--- config.mk ---
export PLATFORM = ihp-sg13g2
export DESIGN_NAME = crc8_byte
export DESIGN_NICKNAME = d
export VERILOG_FILES = /design/src/rtl/concentrator_pkg.sv /design/src/rtl/crc8_byte.sv
export SDC_FILE = /design/constraint.sdc
export NUM_CORES = 1
export LEC_CHECK = 0
export ABC_AREA = 0
export BUFFER_PORTS_ARGS = -buffer_cell sg13g2_buf_4
export CAP_MARGIN = 20
export CORE_AREA = 24 24 87 90
export DETAILED_ROUTE_END_ITERATION = 16
export DIE_AREA = 0 0 111 114
export PLACE_DENSITY = 0.34
export SYNTH_ARGS = -nofsm -noshare
export SYNTH_HDL_FRONTEND = slang
export SYNTH_SLANG_ARGS = --single-unit
export TNS_END_PERCENT = 30
--- constraint.sdc ---
create_clock -name vclk -period 0.8
set_clock_uncertainty 0.15 [all_clocks]
set_input_delay 0.12 -clock vclk [all_inputs]
set_output_delay 0.12 -clock vclk [all_outputs]
set_load 0.01 [all_outputs]
--- src/rtl/concentrator_pkg.sv ---
// Shared definitions for the Avalon-ST packet checker.
//   state_e    : checker FSM states (awaiting SOP, inside a packet, dropping to EOP)
//   CRC8_POLY  : CRC-8 generator polynomial (x^8+x^2+x+1), MSB-first, init 0
//   LFSR_TAPS  : Fibonacci tap mask for x^8+x^6+x^5+x^4+1 (bits 7,5,4,3)
//   lfsr_next  : one step of the backpressure LFSR, shifting left
package concentrator_pkg;

    typedef enum logic [1:0] {
        StIdle,
        StBody,
        StDrop
    } state_e;

    localparam logic [7:0] CRC8_POLY = 8'h07;
    localparam logic [7:0] LFSR_TAPS = 8'hB8;

    function automatic logic [7:0] lfsr_next(input logic [7:0] s);
        return {s[6:0], ^(s & LFSR_TAPS)};
    endfunction

endpackage

--- src/rtl/crc8_byte.sv ---
// Combinational CRC-8 update for one byte, MSB first, no reflection.
// Ports:
//   crc_in  [7:0] in   running CRC before this byte
//   data    [7:0] in   byte to fold in
//   crc_out [7:0] out  running CRC after this byte
module crc8_byte
    import concentrator_pkg::*;
(
    input  logic [7:0] crc_in,
    input  logic [7:0] data,
    output logic [7:0] crc_out
);

    always_comb begin
        crc_out = crc_in ^ data;
        for (int i = 0; i < 8; i++) begin
            if (crc_out[7]) begin
                crc_out = {crc_out[6:0], 1'b0} ^ CRC8_POLY;
            end else begin
                crc_out = {crc_out[6:0], 1'b0};
            end
        end
    end

endmodule

--- ihp-sg13g2_excerpts/config.mk ---
# Excerpt of ihp-sg13g2/config.mk
# The design's config.mk overrides what is set with ?=.
export DONT_USE_CELLS += \
sg13g2_lgcp_1 \
sg13g2_sighold \
sg13g2_slgcp_1 \
sg13g2_dfrbp_2
export CORE_MARGIN ?= 17.5
export PLACE_DENSITY ?= 0.65
export MIN_ROUTING_LAYER    ?= Metal2
export MAX_ROUTING_LAYER    ?= Metal5
--- ihp-sg13g2_excerpts/tech.lef ---
# Excerpt of ihp-sg13g2/lef/sg13g2_tech.lef
LAYER Metal2
  TYPE ROUTING ;
  DIRECTION VERTICAL ;
  PITCH 0.48 ;
  WIDTH 0.20 ;
END Metal2
LAYER Metal3
  TYPE ROUTING ;
  DIRECTION HORIZONTAL ;
  PITCH 0.42 ;
  WIDTH 0.20 ;
END Metal3
LAYER Metal4
  TYPE ROUTING ;
  DIRECTION VERTICAL ;
  PITCH 0.48 ;
  WIDTH 0.20 ;
END Metal4
LAYER Metal5
  TYPE ROUTING ;
  DIRECTION HORIZONTAL ;
  PITCH 0.42 ;
  WIDTH 0.20 ;
END Metal5
# Excerpt of ihp-sg13g2/lef/sg13g2_stdcell.lef
SITE CoreSite
  CLASS CORE ;
  SIZE 0.48 BY 3.78 ;
END CoreSite
--- ihp-sg13g2_excerpts/setRC.tcl ---
# Excerpt of ihp-sg13g2/setRC.tcl
# Resistance in kohm and capacitance in pF, per um of wire. Final timing uses extracted values instead.
set_layer_rc -layer Metal2 -resistance 2.53519E-03 -capacitance 1.69121E-04
set_layer_rc -layer Metal3 -resistance 1.54329E-03 -capacitance 1.82832E-04
set_layer_rc -layer Metal4 -resistance 6.31424E-04 -capacitance 1.66454E-04
set_layer_rc -layer Metal5 -resistance 6.84051E-04 -capacitance 8.57431E-05
set_wire_rc -signal -resistance 2.07259E-03 -capacitance 1.73072E-04
set_wire_rc -clock -resistance 2.48603E-03 -capacitance 1.44812E-04
--- ihp-sg13g2_excerpts/cells.lib ---
/* An excerpt, not the whole library; the values are those that the flow read. Cells: for some kinds
   of gate, the type with the most total area after synthesis (run 1). Some cells of the worst setup
   path after synthesis (run 1) are included. Delay tables are given for some arcs of that path. Of
   an arc's conditions, only those that set its delay on the path are kept. Further tables are
   examples, with their first few index points only. Everything else is left out. */
/* ihp-sg13g2/lib/sg13g2_stdcell_typ_1p20V_25C.lib */
library (sg13g2_stdcell_typ_1p20V_25C) {
  delay_model : table_lookup;
  capacitive_load_unit (1,pf);
  leakage_power_unit : "1pW";
  time_unit : "1ns";
  voltage_unit : "1V";
  input_threshold_pct_fall : 50;
  input_threshold_pct_rise : 50;
  nom_temperature : 25;
  nom_voltage : 1.2;
  output_threshold_pct_fall : 50;
  output_threshold_pct_rise : 50;
  slew_lower_threshold_pct_fall : 20;
  slew_lower_threshold_pct_rise : 20;
  slew_upper_threshold_pct_fall : 80;
  slew_upper_threshold_pct_rise : 80;
  operating_conditions (sg13g2_stdcell_typ_1p20V_25C) {
    process : 1;
    temperature : 25;
    voltage : 1.2;
  }
  power_lut_template (POWER_7x7ds1) {
    variable_1 : input_transition_time;
    variable_2 : total_output_net_capacitance;
  }
  lu_table_template (TIMING_DELAY_7x7ds1) {
    variable_1 : input_net_transition;
    variable_2 : total_output_net_capacitance;
  }
  cell (sg13g2_xnor2_1) {
    area : 14.5152;
    cell_leakage_power : 194.767;
    pin (Y) {
      direction : "output";
      function : "!(A^B)";
      timing () {
        related_pin : "A";
        timing_sense : non_unate;
        timing_type : combinational;
        cell_rise (TIMING_DELAY_7x7ds1) {
          index_1 ("0.0186, 0.0966, 0.174, 0.3294, 0.6408, 1.263, 2.5074");
          index_2 ("0.001, 0.0234, 0.039, 0.0648, 0.108, 0.18, 0.3");
          values ( \
            "0.0543961, 0.186415, 0.276347, 0.425112, 0.673708, 1.0878, 1.77715", \
            "0.0819378, 0.218583, 0.308879, 0.457737, 0.706543, 1.12047, 1.81123", \
            "0.0990472, 0.246367, 0.337443, 0.486359, 0.735361, 1.15033, 1.8393", \
            "0.12188, 0.295512, 0.392438, 0.544284, 0.793939, 1.20834, 1.89846", \
            "0.150674, 0.374493, 0.486539, 0.652652, 0.911142, 1.32857, 2.01918", \
            "0.186094, 0.487448, 0.627663, 0.825129, 1.11529, 1.55645, 2.25615", \
            "0.232454, 0.638056, 0.827124, 1.08221, 1.43543, 1.94333, 2.70026" \
          );
        }
      }
      internal_power () {
        related_pin : "B";
        rise_power (POWER_7x7ds1) {
          index_1 ("0.0186, 0.0966");
          index_2 ("0.001, 0.0234, 0.039");
          values ( \
            "0.00795466, 0.0079216, 0.00774113", \
            "0.00761747, 0.00777512, 0.00773681" \
          );
        }
      }
    }
    pin (A) {
      direction : "input";
      capacitance : 0.00562179;
      rise_capacitance : 0.00565498;
      fall_capacitance : 0.0055886;
    }
    pin (B) {
      direction : "input";
      capacitance : 0.00508831;
      rise_capacitance : 0.00510961;
      fall_capacitance : 0.00506701;
    }
  }
  cell (sg13g2_xor2_1) {
    area : 14.5152;
    pin (X) {
      direction : "output";
      function : "(A^B)";
      timing () {
        related_pin : "B";
        timing_sense : positive_unate;
        timing_type : combinational;
        when : "!A";
        cell_rise (TIMING_DELAY_7x7ds1) {
          index_1 ("0.0186, 0.0966, 0.174, 0.3294, 0.6408, 1.263, 2.5074");
          index_2 ("0.001, 0.0234, 0.039, 0.0648, 0.108, 0.18, 0.3");
          values ( \
            "0.0748588, 0.203347, 0.292217, 0.440351, 0.688996, 1.10486, 1.79748", \
            "0.106176, 0.236836, 0.326459, 0.474968, 0.723575, 1.1395, 1.83238", \
            "0.127468, 0.258204, 0.347816, 0.496313, 0.745252, 1.16054, 1.85355", \
            "0.158904, 0.289961, 0.379787, 0.528071, 0.776976, 1.1926, 1.8856", \
            "0.203132, 0.33678, 0.426962, 0.574869, 0.823816, 1.23898, 1.93141", \
            "0.26273, 0.40308, 0.493507, 0.641577, 0.890709, 1.30495, 1.99694", \
            "0.338786, 0.497061, 0.586137, 0.734581, 0.983348, 1.39776, 2.08997" \
          );
        }
      }
    }
    pin (A) {
      direction : "input";
      capacitance : 0.00574527;
      rise_capacitance : 0.00581365;
      fall_capacitance : 0.00567688;
    }
    pin (B) {
      direction : "input";
      capacitance : 0.00513561;
      rise_capacitance : 0.00521677;
      fall_capacitance : 0.00505445;
    }
  }
}
; Use of the excerpt's cells after synthesis (run 1)
[synth_cell_usage]
columns = lib_cell, n, total_area_um2
row1 = xnor2_1, 15, 217.7
row2 = xor2_1, 6, 87.1
row3 = total, 21, 304.8

; Cell delays on the worst setup path before layout (run 1)
; OpenSTA, ideal clock, no wires.
[synth_launch]
path_type = input-to-output
input_arrival_ns = 0.1200
[synth_arcs]
columns = lib_cell, pins, edge_in_out, input_slew_ns, fanout, load_pF, arc_delay_ns
row1 = xor2_1, B to X, rise to rise, 0.0000, 2, 0.0115, 0.1272
row2 = xnor2_1, A to Y, rise to rise, 0.1219, 3, 0.0170, 0.1874
row3 = xnor2_1, A to Y, rise to rise, 0.1728, 1, 0.0100, 0.1579
[synth_capture]
arrival_time_ns = 0.5925
required_ns = 0.5300
slack_ns = -0.0625

==> flow_summary.ini, run 1 <==
[routing]
drt-total-wl_um = 1250
drt-wirelength-per-cell_um = 24.6
wl_metal2_um = 525
drtIter0Drc = 11
via_per_inst = 4.16
dr_wl_metal4_um = 0
firstDrtPassIters = 2
ant_nets = 0
wl_metal3_um = 727
vias = 212
drc_errors = 0

[final_layout]
area_growth_pct = 151
utilization_pct = 20.1
instances_no_fill = 51
diodes = 0
design.seq.count = 0
most-common-layout-cells = buf_4 (19), xnor2_1 (15), xor2_1 (6)
layout_commonest_cell = buf_4
regArea_um2 = 0
nClkBuffers = 0
final_nets = 69
layout-drive-gt1-share_pct = 49.0

[timing]
period_needed_ps = 1030
post-route-worst-setup-slack_ps = -231
maxSlewViolCount = 0
max_freq_mhz = 970
rsz0062_at_grt = yes
drv_fanout = 0
relSlewSlack_pct = 94.3
setup_viol = 8
post-route-period-util_pct = 129
worstMarginPinSlew_ps = 144
hold_viol = 0

[worst_setup_path]
critPathLaunch = crc_in[6]
cp.required_ps = 530
worstPathCellList = buf_8, xor2_1, xor2_1, xor2_1, buf_4
slowest_stage = xor2_1
crit_path_max_fanout = 2
crit_path_end_kind = primary output
slowest_delay_ps = 190
start_kind = input port
crit_type = in -> out
cpMostUsedCell = xor2_1
crit_arrival_ps = 760

[yosys]
syn_avg_cell_area_um2 = 14.5
yosysSeqAreaShare_pct = 0
synth-warning-count = 0
synth_fp_nets = 37
synth_cells = 21
syn_area_um2 = 305
synth.distinct_cells = 2

[global_routing]
grt_pass1_vias = 282
grt_pass1_wl_um = 1830
grt_max_degree = 4
grt_overflow = 0
antenna_found_initial = 0
grt_usage_pct = 1.33

[die]
start_util_pct = 8.02
die_w_um = 111
core_area_um2 = 3800
die_h_um = 114
fp.dieArea_um2 = 12700
tap_cells = 0
ios = 24
rows = 16

[hold_path]
hold_start = data[1]
min_path_type = in -> out

[pwr]
powerDensity_nw_per_um2 = 523
power.share.sequential_pct = 0
power_mw = 0.400
p_sw_mw = 0.149
ir_drop_mv = 11.6
maxPowerGroup = combinational logic
p_int_mw = 0.251
p_comb_mw = 0.400
comb_power_share_pct = 100.0
powerSeq_mw = 0
p_sw_share_pct = 37.3
leakage_nw = 198

[placement]
dp_cells = 50
place.gp.congestion = 0.521
portBuffers = 24

[outcome]
status = finished with violations
failed_checks = negative setup slack

[cts]
ctsHoldBuffers = 0

[run]
max_cap_violations = 0
[critical path: cells and delay by family]
family	cells	cell delay, ps
buf+inv	2	160
xor+xnor	3	480
[power by group through the flow]
stage	registers, mW	logic (mW)	clock network, mW
floorplan	0	0.151	0
global placement	0	0.394	0
detailed placement	0	0.389	0
CTS	0	0.410	0
global route	0	0.437	0
[layer usage]
metal / vias to the layer above / part of all wire [%] / global-route usage, %
Metal5: - / 0 / 0
Metal4: 0 / 0 / 0
Metal3: 0 / 58 / 2.81
Metal2: 88 / 42 / 2.43
Metal1: 124 / - / -
[cell usage after synthesis, drive strengths merged]
cell type / count / area share, %
xnor2: 15 / 71
xor2: 6 / 29
[timing repair]
action	in CTS	in global routing
resized for setup	5	1
setup buffers	1	0
pin swaps	7	4
endpoints found under the setup margin	8	8
[per-stage QoR]
step | area [µm²] | TNS [ps] | hold slack, ps | worst slack (ps)
6_report | 766 | -1680 | 414 | -231
5_1_grt | 766 | -2200 | 447 | -297
4_1_cts | 744 | -1790 | 416 | -237
3_5_place_dp | 689 | -1990 | 414 | -282
3_3_place_gp | 689 | -1970 | 458 | -268
2_1_floorplan | 305 | -227 | 267 | -41.2
[cell families after synthesis]
logic type  after synthesis  share of synthesized area [%]
xor+xnor                 21                            100
[path summary, 6_finish.rpt]
check / end / depth (start not counted)
hold / removal: crc_out[1] / 4
setup / recovery: crc_out[7] / 5
[final cells by class]
| cell class | count | area [µm²] |
|---|---|---|
| multi-input combinational | 21 | 305 |
| timing repair buffer | 30 | 461 |
| fill | 274 | 3040 |
Note: power is estimated with default switching activity, not from simulation.
==> inputs of run 2 (changes only) <==
Settings changed: ABC_AREA 0 to 1, PLACE_DENSITY 0.34 to 0.37.
==> run 2 against run 1 <==
The flow still finishes with violations (negative setup slack). Fmax is 9.4% lower. Cell area rose by 26%. Sequential share of layout area stayed put. Critical path depth increased by 3. Die area unchanged. Critical path type unchanged. Largest cell class unchanged. Largest power group unchanged.
==> flow_summary.ini, run 2 <==
[die]
tap_cells = 0
rows = 16
die_w_um = 111
core_area_um2 = 3800
ios = 24
fp.dieArea_um2 = 12700
die_h_um = 114
start_util_pct = 10.9

[global_routing]
grt_util_metal4_pct = 0
grt_pass1_wl_um = 2290
grt_max_degree = 5
grt_usage_pct = 1.63
use_metal3_pct = 2.44
grtUsagemetal2_pct = 4.32
grt_pass1_vias = 346
antenna_found_initial = 0
grt.busiest_layer = Metal2
grt_overflow = 0

[timing]
period_needed_ps = 1140
tns_ps = -1960
hold_viol = 0
maxSlewViolCount = 0
post-route-period-util_pct = 142
max_freq_mhz = 878
whs_ps = 446
drv_fanout = 0
post-route-worst-setup-slack_ps = -338
setup_viol = 8
worstMarginPinSlew_ps = 145
rsz0062_at_grt = yes
relSlewSlack_pct = 94.2

[yosys]
syn_area_um2 = 414
yosysTopAreaCell = xnor2_1
syn_avg_cell_area_um2 = 11.5
synth_cells = 36
synth.distinct_cells = 7
yosysSeqAreaShare_pct = 0
synth_fp_nets = 52
synth_common_cells = xnor2_1 (11), nand3_1 (7), xor2_1 (7)
synth-warning-count = 0
synthTopCellsByArea = xnor2_1 (39%), xor2_1 (25%), nand3_1 (15%)
synth.most_common_cell = xnor2_1
synth_top_area_share_pct = 38.6

[routing]
vias = 298
drt-wirelength-per-cell_um = 20.7
drc_errors = 0
drt-total-wl_um = 1540
ant_nets = 0
firstDrtPassIters = 2
drtIter0Drc = 11
via_per_inst = 4.03

[placement]
dp_hpwl_um = 1410
place.gp.congestion = 0.512
portBuffers = 24

[pwr]
powerDensity_nw_per_um2 = 464
ir_drop_mv = 2.86
leakage_nw = 184
p_sw_share_pct = 39.9
p_comb_mw = 0.448
comb_power_share_pct = 100.0
power_mw = 0.448
maxPowerGroup = combinational logic
power.share.sequential_pct = 0
p_int_mw = 0.269
p_sw_mw = 0.179
powerSeq_mw = 0

[worst_setup_path]
crit_type = in -> out
crit_family = buffers and inverters
critPathLaunch = crc_in[7]
cp.required_ps = 530
start_kind = input port
crit_path_end_kind = primary output
cpMostUsedCell = xnor2_1
slowest_stage = xnor2_1
crit_arrival_ps = 870
slowest_delay_ps = 130
worstPathCellList = buf_16, xnor2_1, xnor2_1, buf_2, nand3_1, nand3b_1, nand2_1, buf_4
crit_path_max_fanout = 4
cp.buffers_inverters = 3

[final_layout]
utilization_pct = 25.4
layout_commonest_cell = buf_4
most-common-layout-cells = buf_4 (20), buf_1 (12), xnor2_1 (11)
nClkBuffers = 0
fillerInstances = 274
diodes = 0
regArea_um2 = 0
layout-drive-gt1-share_pct = 45.9
design.seq.count = 0
final_nets = 92
area_growth_pct = 133

[hold_path]
min_path_type = in -> out
hold_start = data[3]

[cts]
ctsHoldBuffers = 0

[outcome]
failed_checks = negative setup slack
status = finished with violations

[run]
max_cap_violations = 0
[run 2: cell count changes after synthesis]
| cell | previous run | this run |
|---|---|---|
| xor2_1 | 6 | 7 |
| nand2_2 | 0 | 2 |
| inv_1 | 0 | 2 |
| nand3b_1 | 0 | 1 |
| nand2_1 | 0 | 6 |
| xnor2_1 | 15 | 11 |
| nand3_1 | 0 | 7 |
[run 2: repair_timing]
item,in CTS,in global routing
setup endpoints to repair,8,8
pin swaps,5,5
resized for setup,4,8
setup buffers,0,3
[run 2: worst min-delay path: cells and delay by family]
family	cells	cell delay [ps]
xor gates and xnor gates	2	140
buffers and inverters	3	220
[run 2: power groups by stage]
stage | clock network [mW] | registers, mW | logic, mW
floorplan | 0 | 0 | 0.175
CTS | 0 | 0 | 0.433
global route | 0 | 0 | 0.499
global placement | 0 | 0 | 0.420
detailed placement | 0 | 0 | 0.421
[run 2: through the flow]
step / instance area (µm²) / worst slack, ps / cells
3_3_place_gp: 846 / -332 / 71
4_1_cts: 889 / -351 / 71
3_5_place_dp: 846 / -354 / 71
2_1_floorplan: 417 / -112 / 36
6_report: 965 / -338 / 74
5_1_grt: 965 / -433 / 74
[run 2: path summary, 6_finish.rpt]
path | cells after the start | end
worst max-delay path | 8 | crc_out[2]
worst min-delay path | 5 | crc_out[5]
[run 2: metal layers]
layer | share of wire, % | wire, µm
Metal2 | 62 | 947
Metal3 | 38 | 587
Metal4 | 0 | 0
Metal5 | 0 | 0
[run 2: final cells by class]
type	instances	area, µm²	area share (%)
inverter	2	14.5	1.50
multi-input combinational	34	417	43.2
timing repair buffer	38	533	55.3
[run 2: cells by family after synthesis]
| group | Yosys count | synth area share (%) |
|---|---|---|
| xor gates and xnor gates | 18 | 63.2 |
| buffers and inverters | 2 | 2.63 |
| and+or+nand+nor | 16 | 34.2 |
==> inputs of run 3 (changes only) <==
Settings changed: SETUP_SLACK_MARGIN from default to 0.15.
==> run 3 against run 2 <==
The run still ends with negative setup slack unresolved. Critical path depth did not move. Utilization fell by 0.91 points. Combinational power barely moved. Worst setup slack improved by 1.8 ps. Total power rose by 0.48%. First-iteration DRC count rose by 150%. Final cell count fell by 2.7%. Fmax rose by 0.16%. Critical path type unchanged. Largest cell class unchanged.
==> flow_summary.ini, run 3 (synthesized netlist as in run 2, its figures left out) <==
[routing]
wl_metal2_um = 904
drt-total-wl_um = 1500
ant_nets = 0
firstDrtPassIters = 2
drc_errors = 0
drt-wirelength-per-cell_um = 20.8
dr_wl_metal4_um = 7
wl_metal3_um = 588
vias = 299
drtIter0Drc = 27
via_per_inst = 4.15

[timing]
hold_viol = 0
tns_ps = -1910
relSlewSlack_pct = 92.9
worstMarginPinSlew_ps = 178
post-route-worst-setup-slack_ps = -336
post-route-period-util_pct = 142
setup_viol = 8
period_needed_ps = 1140
drv_fanout = 0
max_freq_mhz = 880
rsz0062_at_grt = yes
maxSlewViolCount = 0

[pwr]
comb_power_share_pct = 100.0
power.share.sequential_pct = 0
p_comb_mw = 0.450
ir_drop_mv = 6.13
p_sw_share_pct = 39.9
leakage_nw = 185
powerDensity_nw_per_um2 = 484
p_int_mw = 0.270
powerSeq_mw = 0
maxPowerGroup = combinational logic
power_mw = 0.450
p_sw_mw = 0.180

[worst_setup_path]
crit_path_max_fanout = 4
crit_family = XOR/XNOR gates
cpMostUsedCell = xnor2_1
crit_path_end_kind = primary output
crit_arrival_ps = 870
crit_type = in -> out
start_kind = input port
cp.buffers_inverters = 3
cp.required_ps = 530
slowest_stage = xnor2_1
worstPathCellList = buf_16, xnor2_1, xnor2_1, inv_1, nand3_1, nand3b_1, nand2_1, buf_4
slowest_delay_ps = 190

[final_layout]
regArea_um2 = 0
final_nets = 90
nClkBuffers = 0
diodes = 0
area_growth_pct = 125
design.seq.count = 0
layout-drive-gt1-share_pct = 40.3
instances_no_fill = 72
most-common-layout-cells = buf_4 (21), buf_1 (12), xnor2_1 (11)
fillerInstances = 279
multi_input_area_um2 = 414
layout_commonest_cell = buf_4

[die]
rows = 16
die_h_um = 114
core_area_um2 = 3800
tap_cells = 0
start_util_pct = 10.9
ios = 24
die_w_um = 111
fp.dieArea_um2 = 12700

[placement]
place.gp.congestion = 0.513
dp_cells = 71
portBuffers = 24
dp_hpwl_um = 1430
pre_cts_ws_ps = -354

[global_routing]
grt_overflow = 0
grt_max_degree = 5
grt_pass1_vias = 347
grt_pass1_wl_um = 2380
grt_usage_pct = 1.68
antenna_found_initial = 0

[outcome]
failed_checks = negative setup slack
status = finished with violations

[hold_path]
hold_depth = 5
hold_start = data[3]
min_path_type = in -> out
whs_endpoint = crc_out[5]

[cts]
ctsHoldBuffers = 0

[run]
max_cap_violations = 0
## run 3: changes by cell type in the layout (fill, tap and decap cells not counted), sizes merged
cell / delta
buf: -2
## run 3: repair_timing
item | 4_1_cts | 5_1_grt
pin swaps | 6 | 4
gates resized for setup | 6 | 1
setup endpoints to repair | 8 | 8
setup buffers | 1 | 0
endpoints found under the hold margin | 0 | 0
## run 3: per-stage QoR
stage               instance area [µm²]  hold slack [ps]  utilization, %
floorplan                           417              263               -
global placement                    846              455            22.2
detailed placement                  846              456            22.2
CTS                                 909              456            23.9
global route                        931              484            24.5
finish                              931              451            24.5
## run 3: per-layer routing
layer / share of wire (%) / global-route usage (%)
Metal5: 0 / 0
Metal4: 0.47 / 0
Metal2: 60 / 4.59
Metal3: 39 / 2.44
## run 3: area by class of cell
| class | count | area share (%) |
|---|---|---|
| timing repair buffer | 36 | 54.4 |
| multi-input combinational | 34 | 44.4 |
| inverter | 2 | 1.17 |
## run 3: tightest hold or removal path, delay by kind of cell
kind	cells	cell delay [ps]
xor+xnor	2	150
buf+inv	3	220
## run 3: worst max-delay path by stage
stage | cells after the start | slack, ps | end | from
final | 8 | -340 | crc_out[2] | crc_in[7]
after global routing | 8 | -420 | crc_out[2] | crc_in[7]
after CTS | 8 | -350 | crc_out[2] | data[7]
after detailed placement | 9 | -350 | crc_out[2] | crc_in[7]
after global placement | 8 | -350 | crc_out[2] | crc_in[7]
after floorplan | 7 | -110 | crc_out[2] | crc_in[7]
## run 3: power by group through the flow
| stage | Sequential, mW | Clock [mW] | Combinational, mW |
|---|---|---|---|
| 3_5_place_dp | 0 | 0 | 0.422 |
| 2_1_floorplan | 0 | 0 | 0.175 |
| 4_1_cts | 0 | 0 | 0.458 |
| 5_1_grt | 0 | 0 | 0.498 |
| 3_3_place_gp | 0 | 0 | 0.422 |
